### config.mk
export PLATFORM = ihp-sg13g2
export DESIGN_NAME = stream_upsize_buffered
export DESIGN_NICKNAME = d
export VERILOG_FILES = /design/src/rtl/stream_upsize_buffered.sv
export SDC_FILE = /design/constraint.sdc
export NUM_CORES = 1
export LEC_CHECK = 0
export BUFFER_PORTS_ARGS = -buffer_cell sg13g2_buf_4
export CAP_MARGIN = 20
export CORE_AREA = 20 20 83 86
export DETAILED_ROUTE_END_ITERATION = 16
export DIE_AREA = 0 0 103 106
export PLACE_DENSITY = 0.69
export SLEW_MARGIN = 20
export SYNTH_ARGS = -nofsm -noshare
export SYNTH_HDL_FRONTEND = slang
export SYNTH_SLANG_ARGS = --single-unit
### constraint.sdc
create_clock -name clk_i -period 2.5 [get_ports clk_i]
set_clock_uncertainty 0.15 [all_clocks]
set_input_delay 0.5 -clock clk_i [delete_from_list [all_inputs] [get_ports clk_i]]
set_output_delay 0.5 -clock clk_i [all_outputs]
set_load 0.01 [all_outputs]
### src/rtl/stream_upsize_buffered.sv
// rtl/stream_upsize_buffered.sv - registered narrow-to-wide stream packer with per-lane keep
// The accumulator fills lane by lane; a completing beat moves the word into the output register.
module stream_upsize_buffered #(
   parameter int T_DATA_WIDTH = 4,
   parameter int T_DATA_RATIO = 2
) (
   input  logic                                       clk_i,
   input  logic                                       rst_i,
   input  logic [T_DATA_WIDTH-1:0]                    s_data_i,
   input  logic                                       s_last_i,
   input  logic                                       s_valid_i,
   output logic                                       s_ready_o,
   output logic [T_DATA_RATIO-1:0][T_DATA_WIDTH-1:0]  m_data_o,
   output logic [T_DATA_RATIO-1:0]                    m_keep_o,
   output logic                                       m_last_o,
   output logic                                       m_valid_o,
   input  logic                                       m_ready_i
);

   localparam int CW = (T_DATA_RATIO > 1) ? $clog2(T_DATA_RATIO) : 1;

   generate
      if (T_DATA_RATIO < 2) begin : g_bad_ratio
         $error("stream_upsize_buffered: T_DATA_RATIO must be >= 2");
      end
   endgenerate

   typedef logic [T_DATA_RATIO-1:0][T_DATA_WIDTH-1:0] word_t;

   word_t                   acc_data_q, acc_data_d;
   logic [T_DATA_RATIO-1:0] acc_keep_q, acc_keep_d;
   logic [CW-1:0]           cnt_q, cnt_d;
   word_t                   out_data_q, out_data_d;
   logic [T_DATA_RATIO-1:0] out_keep_q, out_keep_d;
   logic                    out_last_q, out_last_d;
   logic                    out_valid_q, out_valid_d;

   logic                    s_xfer;
   logic                    completing;
   logic [T_DATA_RATIO-1:0] lane_bit;

   // Ready looks only at the output register, so an accepted beat can never overwrite a pending word.
   assign s_ready_o  = !rst_i && (!out_valid_q || m_ready_i);
   assign s_xfer     = s_valid_i && s_ready_o;
   assign completing = s_last_i || (cnt_q == CW'(T_DATA_RATIO - 1));
   assign lane_bit   = {{(T_DATA_RATIO-1){1'b0}}, 1'b1} << cnt_q;

   always_comb begin
      acc_data_d  = acc_data_q;
      acc_keep_d  = acc_keep_q;
      cnt_d       = cnt_q;
      out_data_d  = out_data_q;
      out_keep_d  = out_keep_q;
      out_last_d  = out_last_q;
      out_valid_d = out_valid_q;

      if (out_valid_q && m_ready_i) begin
         out_valid_d = 1'b0;
      end

      if (s_xfer) begin
         if (completing) begin
            out_data_d          = acc_data_q;
            out_data_d[cnt_q]   = s_data_i;
            out_keep_d          = acc_keep_q | lane_bit;
            out_last_d          = s_last_i;
            out_valid_d         = 1'b1;
            acc_data_d          = '0;
            acc_keep_d          = '0;
            cnt_d               = '0;
         end else begin
            acc_data_d[cnt_q]   = s_data_i;
            acc_keep_d          = acc_keep_q | lane_bit;
            cnt_d               = cnt_q + CW'(1);
         end
      end
   end

   always_ff @(posedge clk_i or posedge rst_i) begin
      if (rst_i) begin
         acc_data_q  <= '0;
         acc_keep_q  <= '0;
         cnt_q       <= '0;
         out_data_q  <= '0;
         out_keep_q  <= '0;
         out_last_q  <= 1'b0;
         out_valid_q <= 1'b0;
      end else begin
         acc_data_q  <= acc_data_d;
         acc_keep_q  <= acc_keep_d;
         cnt_q       <= cnt_d;
         out_data_q  <= out_data_d;
         out_keep_q  <= out_keep_d;
         out_last_q  <= out_last_d;
         out_valid_q <= out_valid_d;
      end
   end

   assign m_data_o  = out_data_q;
   assign m_keep_o  = out_keep_q;
   assign m_last_o  = out_last_q;
   assign m_valid_o = out_valid_q;

endmodule
==> results of run 1 <==
==> cells in the mapped netlist <==
cell type	count
a21oi_1	2
and3_1	1
buf_1	1
buf_8	1
dfrbpq_1	22
inv_1	6
mux2_1	16
nand2b_1	2
nand2b_2	1
nand3_1	1
nand4_1	4
nor2_1	4
nor2b_1	7
nor3_1	2
nor3_2	1
nor4_1	1
o21ai_1	6
or2_1	1
==> kinds of logic (layout without fill, tap and decap cells) <==
family | count (synthesis) | in the layout | synth area share [%]
simple gates | 25 | 25 | 14.00
flops | 22 | 22 | 61.62
buf+inv | 8 | 41 | 3.631
mux | 16 | 16 | 16.60
compound gates | 8 | 8 | 4.149
==> per-stage QoR <==
step | power [mW] | hold WS (ns) | worst slack [ns] | instances
after floorplan | 0.6684 | 0.1038 | 1.095 | 79
after global placement | 0.7590 | 0.1159 | 0.8502 | 105
after detailed placement | 0.7632 | 0.1160 | 0.8186 | 105
after CTS | 0.8766 | 0.1369 | 0.9780 | 112
after global routing | 0.9053 | 0.1479 | 0.9364 | 112
final | 0.8689 | 0.1355 | 0.9829 | 112
==> critical path, stage by stage <==
cell and delay [ns]:
buf_4 0.06, nor2b_1 0.15, nor2_1 0.07, buf_4 0.09
==> flip-flops by register name, summed over array words and instances (netlist names) <==
name,count
m_data_o,8
m_last_o,1
acc_keep_q,2
m_keep_o,2
m_valid_o,1
acc_data_q,8
==> final timing paths <==
path,from,to,slack (ns),cells after the start
max,m_ready_i,s_ready_o,0.98,4
min,acc_data_q[6]$_DFFE_PP0P_,acc_data_q[6]$_DFFE_PP0P_,0.14,1
max reg2reg,acc_keep_q[0]$_DFFE_PP0P_,m_data_o[0]$_DFFE_PP0P_,1.12,4
min reg2reg,acc_data_q[6]$_DFFE_PP0P_,acc_data_q[6]$_DFFE_PP0P_,0.14,1
max in group asynchronous,rst_i,acc_data_q[1]$_DFFE_PP0P_,1.32,4
min in group asynchronous,rst_i,acc_data_q[4]$_DFFE_PP0P_,0.61,3
==> metal layers <==
metal   vias up  GRT usage, %
Metal5        -             0
Metal4        0             0
Metal3       10         6.090
Metal2      308         11.08
Metal1      356             -
==> power groups by stage <==
stage	logic [mW]	registers [mW]	clock network, mW
2_1_floorplan	0.0760	0.592	0
4_1_cts	0.176	0.580	0.121
3_5_place_dp	0.174	0.589	0
3_3_place_gp	0.172	0.587	0
5_1_grt	0.188	0.584	0.134
6_report	0.171	0.578	0.119
==> area by class of cell <==
cell class                 count  area (sq um)
fill                         204          1644
sequential                    22          1078
multi-input combinational     49         607.8
timing repair buffer          28         355.6
clock buffer                   5         45.36
inverter                       6         32.66
clock inverter                 2         10.89
==> flow_summary.ini, run 1 <==
[power]
sw_frac_of_total_pct = 19.10
p_comb_share_pct = 19.7
p_leak_nw = 114.6
power_density_mw_per_mm2 = 407.9
pwr-share-seq_pct = 66.6
peakVddDrop_mv = 3.100
clkPwrFrac_pct = 13.7
p_int_uw = 702.9
netSwitchingPower_uw = 166.0

[timing]
fmax_mhz = 659.1
relSlewSlack_pct = 87.17
rsz0062_at_grt = false
fin_tns_setup_ns = 0
fin_crit_sh_pct = 60.68
worst_slew_pin_slew_ns = 0.3218
finalSetupViolCount = 0
finalHoldViolCount = 0
slew_violations = 0
drv_fanout = 0
post-route-min-period_ns = 1.517

[die]
nWellTaps = 0
die_area_sq_mm = 0.01092
fp-row-count = 16
die_w_microns = 103
coreArea_sq_mm = 0.003774
die_y_microns = 106
io_pins = 22
floorplan.initialDensity_pct = 46.35

[global_route]
gr-usage-all-layers_pct = 4.104
grt_pass1_vias = 752
antenna_found_initial = 0
grt_pass1_wl_microns = 4701
grt_max_degree = 9
grt_overflow_total = 0

[synthesis]
syn_nets = 88
synthDistinctLibCells = 18
netlist.area_leader.share_pct = 61.62
ys_warn_count = 1
ys_ff_latch = 22
synth_top_cell_by_area = dfrbpq_1
syn_inst = 79
synthesis.area_sq_mm = 0.001749
syn_avg_cell_area_sq_um = 22.14
synth.area.top_cells = dfrbpq_1 (62%), mux2_1 (17%), nor2b_1 (3.6%)
seq_area_frac_synth_pct = 61.62

[cells_and_area]
diodes = 0
final_cell_mix = dfrbpq_1 (22), buf_4 (21), mux2_1 (16), inv_1 (8)
area_growth_pct = 21.78
final_area_sq_mm = 0.002130
layout_commonest_cell = dfrbpq_1
post_route_cells_drive_above_1_share_pct = 25.00
fin_util_pct = 56.44
final_net_count = 121

[outcome]
status = complete, no violations

[placed_design]
hpwl_microns = 2193
gp_congestion = 0.4874
dpl-instance-area_sq_mm = 0.002074
numPortBuffers = 21

[worst_setup_path]
crit_fanout = 4
cp.required_ns = 1.85
critPathCaptureType = primary output
start_kind = input pin
worstSetupPathType = input pin to primary output
critPathArrivalTime_ns = 0.87

[route]
drt_iter0_drc = 45
wl_per_cell_microns = 26.35
drt_wl_total_microns = 2951
dr_wl_metal4_microns = 48
vias_per_cell = 6.018
ant_nets = 0
first_pass_iters = 4
vias = 674
wl_metal3_microns = 1286
wl_metal2_microns = 1616
drc = 0
top_layer_used = Metal4

[cts]
cts.repair.resized = 0
clockBufferDepth = 2
clkSinkCount = 22
clkSlewWorstSetupHoldPaths_ns = 0.07
cts_tree = done
cts_buffers = 5
cts_setup_buffers = 0
cts-root-buf = buf_2
clk_latency_ns = 0.20
h-tree-depth = 2
cts-hold-fix-buffers = 0

[worst_hold_path]
min_path_type = flop to flop

[job]
max-cap-violations = 0
Power figures use the tool's default switching activity.
==> run 2, diff against run 1 <==
--- a/config.mk
+++ b/config.mk
@@ -5,12 +5,13 @@
 export SDC_FILE = /design/constraint.sdc
 export NUM_CORES = 1
 export LEC_CHECK = 0
+export ABC_AREA = 1
 export BUFFER_PORTS_ARGS = -buffer_cell sg13g2_buf_4
 export CAP_MARGIN = 20
 export CORE_AREA = 20 20 83 86
 export DETAILED_ROUTE_END_ITERATION = 16
 export DIE_AREA = 0 0 103 106
-export PLACE_DENSITY = 0.69
+export PLACE_DENSITY = 0.73
 export SLEW_MARGIN = 20
 export SYNTH_ARGS = -nofsm -noshare
 export SYNTH_HDL_FRONTEND = slang
==> constraint.sdc (replaced) <==
create_clock -name clk_i -period 1.5 [get_ports clk_i]
set_clock_uncertainty 0.15 [all_clocks]
set_input_delay 0.3 -clock clk_i [delete_from_list [all_inputs] [get_ports clk_i]]
set_output_delay 0.3 -clock clk_i [all_outputs]
set_load 0.01 [all_outputs]
==> run 2 against run 1 <==
First-iteration DRC count fell by 47%. Setup slack got worse by 0.69 ns. Sequential power rose by 63%. Routed wire length increased by 7.3%. Combinational power is 51% higher. Register-to-register slack got worse by 0.83 ns. Critical endpoint is now m_data_o[1]$_DFFE_PP0P_. Synthesized cell count rose by 43%. Highest routed layer unchanged. Sequential cell count unchanged. Final cell count up 31%.
==> flow_summary.ini, run 2 <==
[route]
drc = 0
vias_per_cell = 5.435
ant_nets = 0
first_pass_iters = 4
drt_wl_total_microns = 3166
wl_per_cell_microns = 21.54
vias = 799
drt_iter0_drc = 24

[cts]
cts_buffers = 5
clk_latency_ns = 0.20
cts-root-buf = buf_2
cts-hold-fix-buffers = 0
cts_setup_buffers = 0
clockBufferDepth = 2
cts_tree = done
h-tree-depth = 2
clkSlewWorstSetupHoldPaths_ns = 0.07
clkSinkCount = 22
cts.repair.resized = 0

[timing]
relSlewSlack_pct = 91.16
fmax_mhz = 826.5
finalSetupViolCount = 0
rsz0062_at_grt = false
slew_violations = 0
drv_fanout = 0
worst_slew_pin_slew_ns = 0.2216
fin_crit_sh_pct = 80.66
fin_tns_setup_ns = 0
post-route-min-period_ns = 1.210
finalHoldViolCount = 0

[global_route]
grt_pass1_vias = 827
grt_max_degree = 9
grt_pass1_wl_microns = 5169
antenna_found_initial = 0
gr-usage-all-layers_pct = 4.489
grt_overflow_total = 0

[placed_design]
hpwl_microns = 2490
numPortBuffers = 21
gp_congestion = 0.4741

[worst_setup_path]
reg2reg_depth = 6
path_cells = nor2_2 -> inv_4 -> nand3_1 -> buf_2 -> nand2_2 -> nand2_2
path_buf_inv = 2
path_depth = 6
crit_end = m_data_o[1]$_DFFE_PP0P_
r2r_start = acc_keep_q[0]$_DFFE_PP0P_
critical_path.max_stage_delay_ns = 0.27
critPathLaunch = acc_keep_q[0]$_DFFE_PP0P_
critPathCaptureType = flop
reg2reg_slack_ns = 0.29
critical_path.top_delay_family = simple AND/OR/NAND/NOR gates
slowest_stage = dfrbpq_1
r2r-end = m_data_o[1]$_DFFE_PP0P_
crit_fanout = 8
cp.required_ns = 1.44
critPathArrivalTime_ns = 1.15
worstSetupPathType = flop to flop
start_kind = flop
crit_path_frequent_cell = nand2_2

[die]
nWellTaps = 0
floorplan.initialDensity_pct = 49.81
io_pins = 22
die_area_sq_mm = 0.01092
fp-row-count = 16
die_w_microns = 103
die_y_microns = 106
coreArea_sq_mm = 0.003774

[synthesis]
syn_inst = 113
syn_avg_cell_area_sq_um = 16.63
ys.flop_type = dfrbpq_1
synth_top_cell_by_area = dfrbpq_1
ys_warn_count = 1
synthTopCellsByCount = dfrbpq_1 (22), nand2_1 (22), nand2_2 (17)
synth.area.top_cells = dfrbpq_1 (57%), nand2_2 (9.8%), nand2_1 (8.5%)
netlist.area_leader.share_pct = 57.34
syn_nets = 122
synthDistinctLibCells = 14
ys_ff_latch = 22
synthesis.area_sq_mm = 0.001880
seq_area_frac_synth_pct = 57.34

[power]
power_density_mw_per_mm2 = 620.6
p_total_mw = 1.397
peakVddDrop_mv = 4.170
p_leak_nw = 109.2

[worst_hold_path]
hold_path.startpoint = s_data_i[1]
min_path_type = input pin to flop

[job]
max-cap-violations = 0

[cells_and_area]
final_cell_mix = nand2_1 (22), dfrbpq_1 (22), buf_4 (21), nand2_2 (17), inv_1 (15)
area_growth_pct = 19.79
fillers = 202
final_net_count = 156
diodes = 0
post_route_cells_drive_above_1_share_pct = 33.33

[outcome]
status = complete, no violations
run 2: cell types whose count changed after synthesis, sizes merged, moves of 2 or more:
cell   before  now
o21ai       6   12
nand4       4    0
inv         6   14
nor2b       7    0
nand2       0   39
nor3        3    1
nor2        4    9
nand3       1   10
mux2       16    0
run 2: metrics by stage:
step                worst slack, ns  cell area, sq um  hold WS, ns  util [%]  instances
floorplan                    0.4373              1880       0.1038         -        113
global placement             0.2753              2195       0.1205     58.17        140
detailed placement           0.1984              2195       0.1221     58.17        140
CTS                          0.2876              2252       0.1150     59.66        147
global route                 0.2174              2252       0.1036     59.66        147
finish                       0.2901              2252       0.1232     59.66        147
run 2: cells by family (layout without fill, tap and decap cells):
family	count (synthesis)	count (layout)	share of synthesized area (%)
buffers and inverters	17	51	7.336
AOI/OAI and AO/OA	13	13	6.274
DFF	22	22	57.34
and+or+nand+nor	61	61	29.05
run 2: tightest hold or removal path, stage by stage:
cell and delay [ns]:
buf_4 0.06, nand2_1 0.04, o21ai_1 0.05
run 2: worst min-delay path by stage:
stage / to / slack (ns) / depth (start not counted)
2_1_floorplan: acc_keep_q[1]$_DFFE_PP0P_ / 0.10 / 2
3_3_place_gp: acc_keep_q[1]$_DFFE_PP0P_ / 0.12 / 2
3_5_place_dp: acc_data_q[6]$_DFFE_PP0P_ / 0.12 / 2
4_1_cts: acc_data_q[1]$_DFFE_PP0P_ / 0.12 / 3
5_1_grt: acc_data_q[2]$_DFFE_PP0P_ / 0.10 / 3
6_report: acc_data_q[1]$_DFFE_PP0P_ / 0.12 / 3
run 2: per-layer routing:
layer / vias up / routed length [microns] / global-route usage, % / share of wire, %
Metal1: 437 / - / - / -
Metal3: 6 / 1423 / 6.880 / 45
Metal5: - / 0 / 0 / 0
Metal4: 0 / 45 / 0 / 1.4
Metal2: 356 / 1697 / 11.82 / 54
run 2: cell type report:
class                      count  area [sq um]  area share (%)
clock buffer                   5         45.36           2.015
clock inverter                 2         10.89          0.4835
inverter                      14         81.65           3.626
multi-input combinational     74         664.1           29.49
sequential                    22          1078           47.86
timing repair buffer          30         372.0           16.52
run 2: power breakdown:
| group | total [mW] | switching (mW) | internal (mW) |
|---|---|---|---|
| Sequential | 0.943 | 0.0408 | 0.902 |
| Combinational | 0.258 | 0.125 | 0.133 |
| Clock | 0.197 | 0.126 | 0.0708 |
| Total | 1.40 | 0.292 | 1.11 |
==> run 3, diff against run 2 <==
--- a/config.mk
+++ b/config.mk
@@ -8,10 +8,10 @@
 export ABC_AREA = 1
 export BUFFER_PORTS_ARGS = -buffer_cell sg13g2_buf_4
 export CAP_MARGIN = 20
-export CORE_AREA = 20 20 83 86
+export CORE_MARGIN = 20
+export CORE_UTILIZATION = 48
 export DETAILED_ROUTE_END_ITERATION = 16
-export DIE_AREA = 0 0 103 106
-export PLACE_DENSITY = 0.73
+export PLACE_DENSITY = 0.75
 export SLEW_MARGIN = 20
 export SYNTH_ARGS = -nofsm -noshare
 export SYNTH_HDL_FRONTEND = slang
==> constraint.sdc (replaced) <==
create_clock -name clk_i -period 1 [get_ports clk_i]
set_clock_uncertainty 0.15 [all_clocks]
set_input_delay 0.2 -clock clk_i [delete_from_list [all_inputs] [get_ports clk_i]]
set_output_delay 0.2 -clock clk_i [all_outputs]
set_load 0.01 [all_outputs]
==> run 3 against run 2 <==
The run now ends with setup timing unresolved. Final cell count increased by 8.2%. Via count rose by 7.9%. Highest routed layer unchanged. Critical path depth grew 3. Core utilization grew 9.6 points.
==> flow_summary.ini, run 3 (synthesis gave the netlist of run 2 again) <==
[outcome]
status = complete, but fails checks
violations = setup timing

[global_route]
gr-usage-all-layers_pct = 4.654
antenna_found_initial = 0
grt_max_degree = 9
grt_pass1_wl_microns = 5284
grt_overflow_total = 0
grt_pass1_vias = 855

[power]
power_density_mw_per_mm2 = 876.7
peakVddDrop_mv = 13.97
p_total_mw = 2.149
p_leak_nw = 85.40

[worst_hold_path]
min_path_type = input pin to flop
whs_path_depth = 3

[die]
floorplan.initialDensity_pct = 53.13
fp-row-count = 15
die_y_microns = 102.6
io_pins = 22
coreArea_sq_mm = 0.003538
nWellTaps = 0
die_w_microns = 102.6
die_area_sq_mm = 0.01052

[worst_setup_path]
path_buf_inv = 4
critPathArrivalTime_ns = 0.98
path_depth = 9
crit_fanout = 2
reg2reg_depth = 9
critPathCaptureType = flop
critical_path.top_delay_family = buffers and inverters
start_kind = flop
worstSetupPathType = flop to flop
critical_path.max_stage_delay_ns = 0.20
slowest_stage = dfrbpq_2
cp.required_ns = 0.94
path_cells = inv_2 -> nor2_2 -> nor2_2 -> buf_2 -> nand3_1 -> buf_4 -> buf_2 -> nand2_2 -> nand2_2

[timing]
finalHoldViolCount = 0
final.setup.worst_slack_ns = -0.03491
fmax_mhz = 966.3
worst_slew_pin_slew_ns = 0.1927
hold_ws_ns = 0.02610
fin_crit_sh_pct = 103.5
drv_fanout = 0
slew_violations = 0
rsz0062_at_grt = true
post-route-min-period_ns = 1.035
finalSetupViolCount = 11
relSlewSlack_pct = 92.32
fin_tns_setup_ns = -0.2795

[placed_design]
dp_slack_ns = -0.04892
dpl-instance-area_sq_mm = 0.002330
numPortBuffers = 21
gp_congestion = 0.4860
hpwl_microns = 2577

[route]
vias_per_cell = 5.421
ant_nets = 0
vias = 862
drt_iter0_drc = 48
first_pass_iters = 4
drt_wl_total_microns = 3326
wl_metal2_microns = 1802
wl_per_cell_microns = 20.92
wl_metal3_microns = 1383
dr_wl_metal4_microns = 140
drc = 0

[cells_and_area]
final_cell_mix = nand2_1 (22), buf_4 (22), dfrbpq_1 (21), nand2_2 (17), inv_1 (14)
diodes = 0
fillers = 175
post_route_cells_drive_above_1_share_pct = 39.62
final_area_sq_mm = 0.002451
area_growth_pct = 30.41
final_net_count = 168

[cts]
cts_buffers = 5
clk_latency_ns = 0.20
clkSinkCount = 22
clkSlewWorstSetupHoldPaths_ns = 0.07
h-tree-depth = 2
clockBufferDepth = 2
cts_tree = done
cts-root-buf = buf_2

[job]
max-cap-violations = 0
==> run 3: changes by cell type in the layout (fill, tap and decap cells not counted) <==
cell,previous run,this run
buf_2,6,12
buf_8,0,3
buf_1,8,9
buf_16,0,1
buf_4,21,22
dfrbpq_1,22,21
dfrbpq_2,0,1
inv_1,15,14
inv_2,0,1
nor2_1,6,5
nor2_2,3,4
==> run 3: metrics by stage <==
stage / util, % / cells
final: 69.28 / 159
after global routing: 69.28 / 159
after CTS: 69.13 / 160
after detailed placement: 65.85 / 149
after global placement: 65.85 / 149
after floorplan: - / 113
==> run 3: metal layers <==
layer	vias to the layer above	share of wire, %	GRT usage [%]
Metal5	-	0	0
Metal4	0	4.2	0
Metal3	23	42	6.878
Metal2	373	54	12.48
Metal1	466	-	-
==> run 3: timing repair <==
action,CTS,global route
cloned,0,0
pin swaps,1,3
setup buffers,4,0
hold buffers,0,0
resized for setup,3,3
setup endpoints to repair,6,16
endpoints found under the hold margin,0,0
==> run 3: area by class of cell <==
cell class              count  area [sq um]  share of cell area (%)
flip-flops and latches     22          1080                   44.04
multi-input cells          74         667.7                   27.24
repair buffers             42         564.3                   23.02
inverters                  14         83.46                   3.405
clock buffers               5         45.36                   1.850
clock inverters             2         10.89                  0.4441
==> run 3: worst min-delay path: stages <==
cell,delay (ns)
buf_4,0.06
nand2_1,0.04
nand2_2,0.04
==> run 3: final timing paths <==
| check | startpoint | end | slack, ns |
|---|---|---|---|
| setup / recovery | m_valid_o$_DFF_PP0_ | m_data_o[3]$_DFFE_PP0P_ | -0.03 |
| hold / removal | s_last_i | m_last_o$_DFFE_PP0P_ | 0.03 |
| setup reg to reg | m_valid_o$_DFF_PP0_ | m_data_o[3]$_DFFE_PP0P_ | -0.03 |
| hold reg to reg | acc_data_q[4]$_DFFE_PP0P_ | acc_data_q[4]$_DFFE_PP0P_ | 0.14 |
| max in group asynchronous | rst_i | acc_data_q[6]$_DFFE_PP0P_ | 0.29 |
| min in group asynchronous | rst_i | m_data_o[7]$_DFFE_PP0P_ | 0.22 |
==> run 3: where the power goes <==
part	internal, mW	switching [mW]	total (mW)
logic	0.239	0.205	0.444
clock network	0.106	0.188	0.294
registers	1.35	0.0566	1.41
total	1.70	0.449	2.15
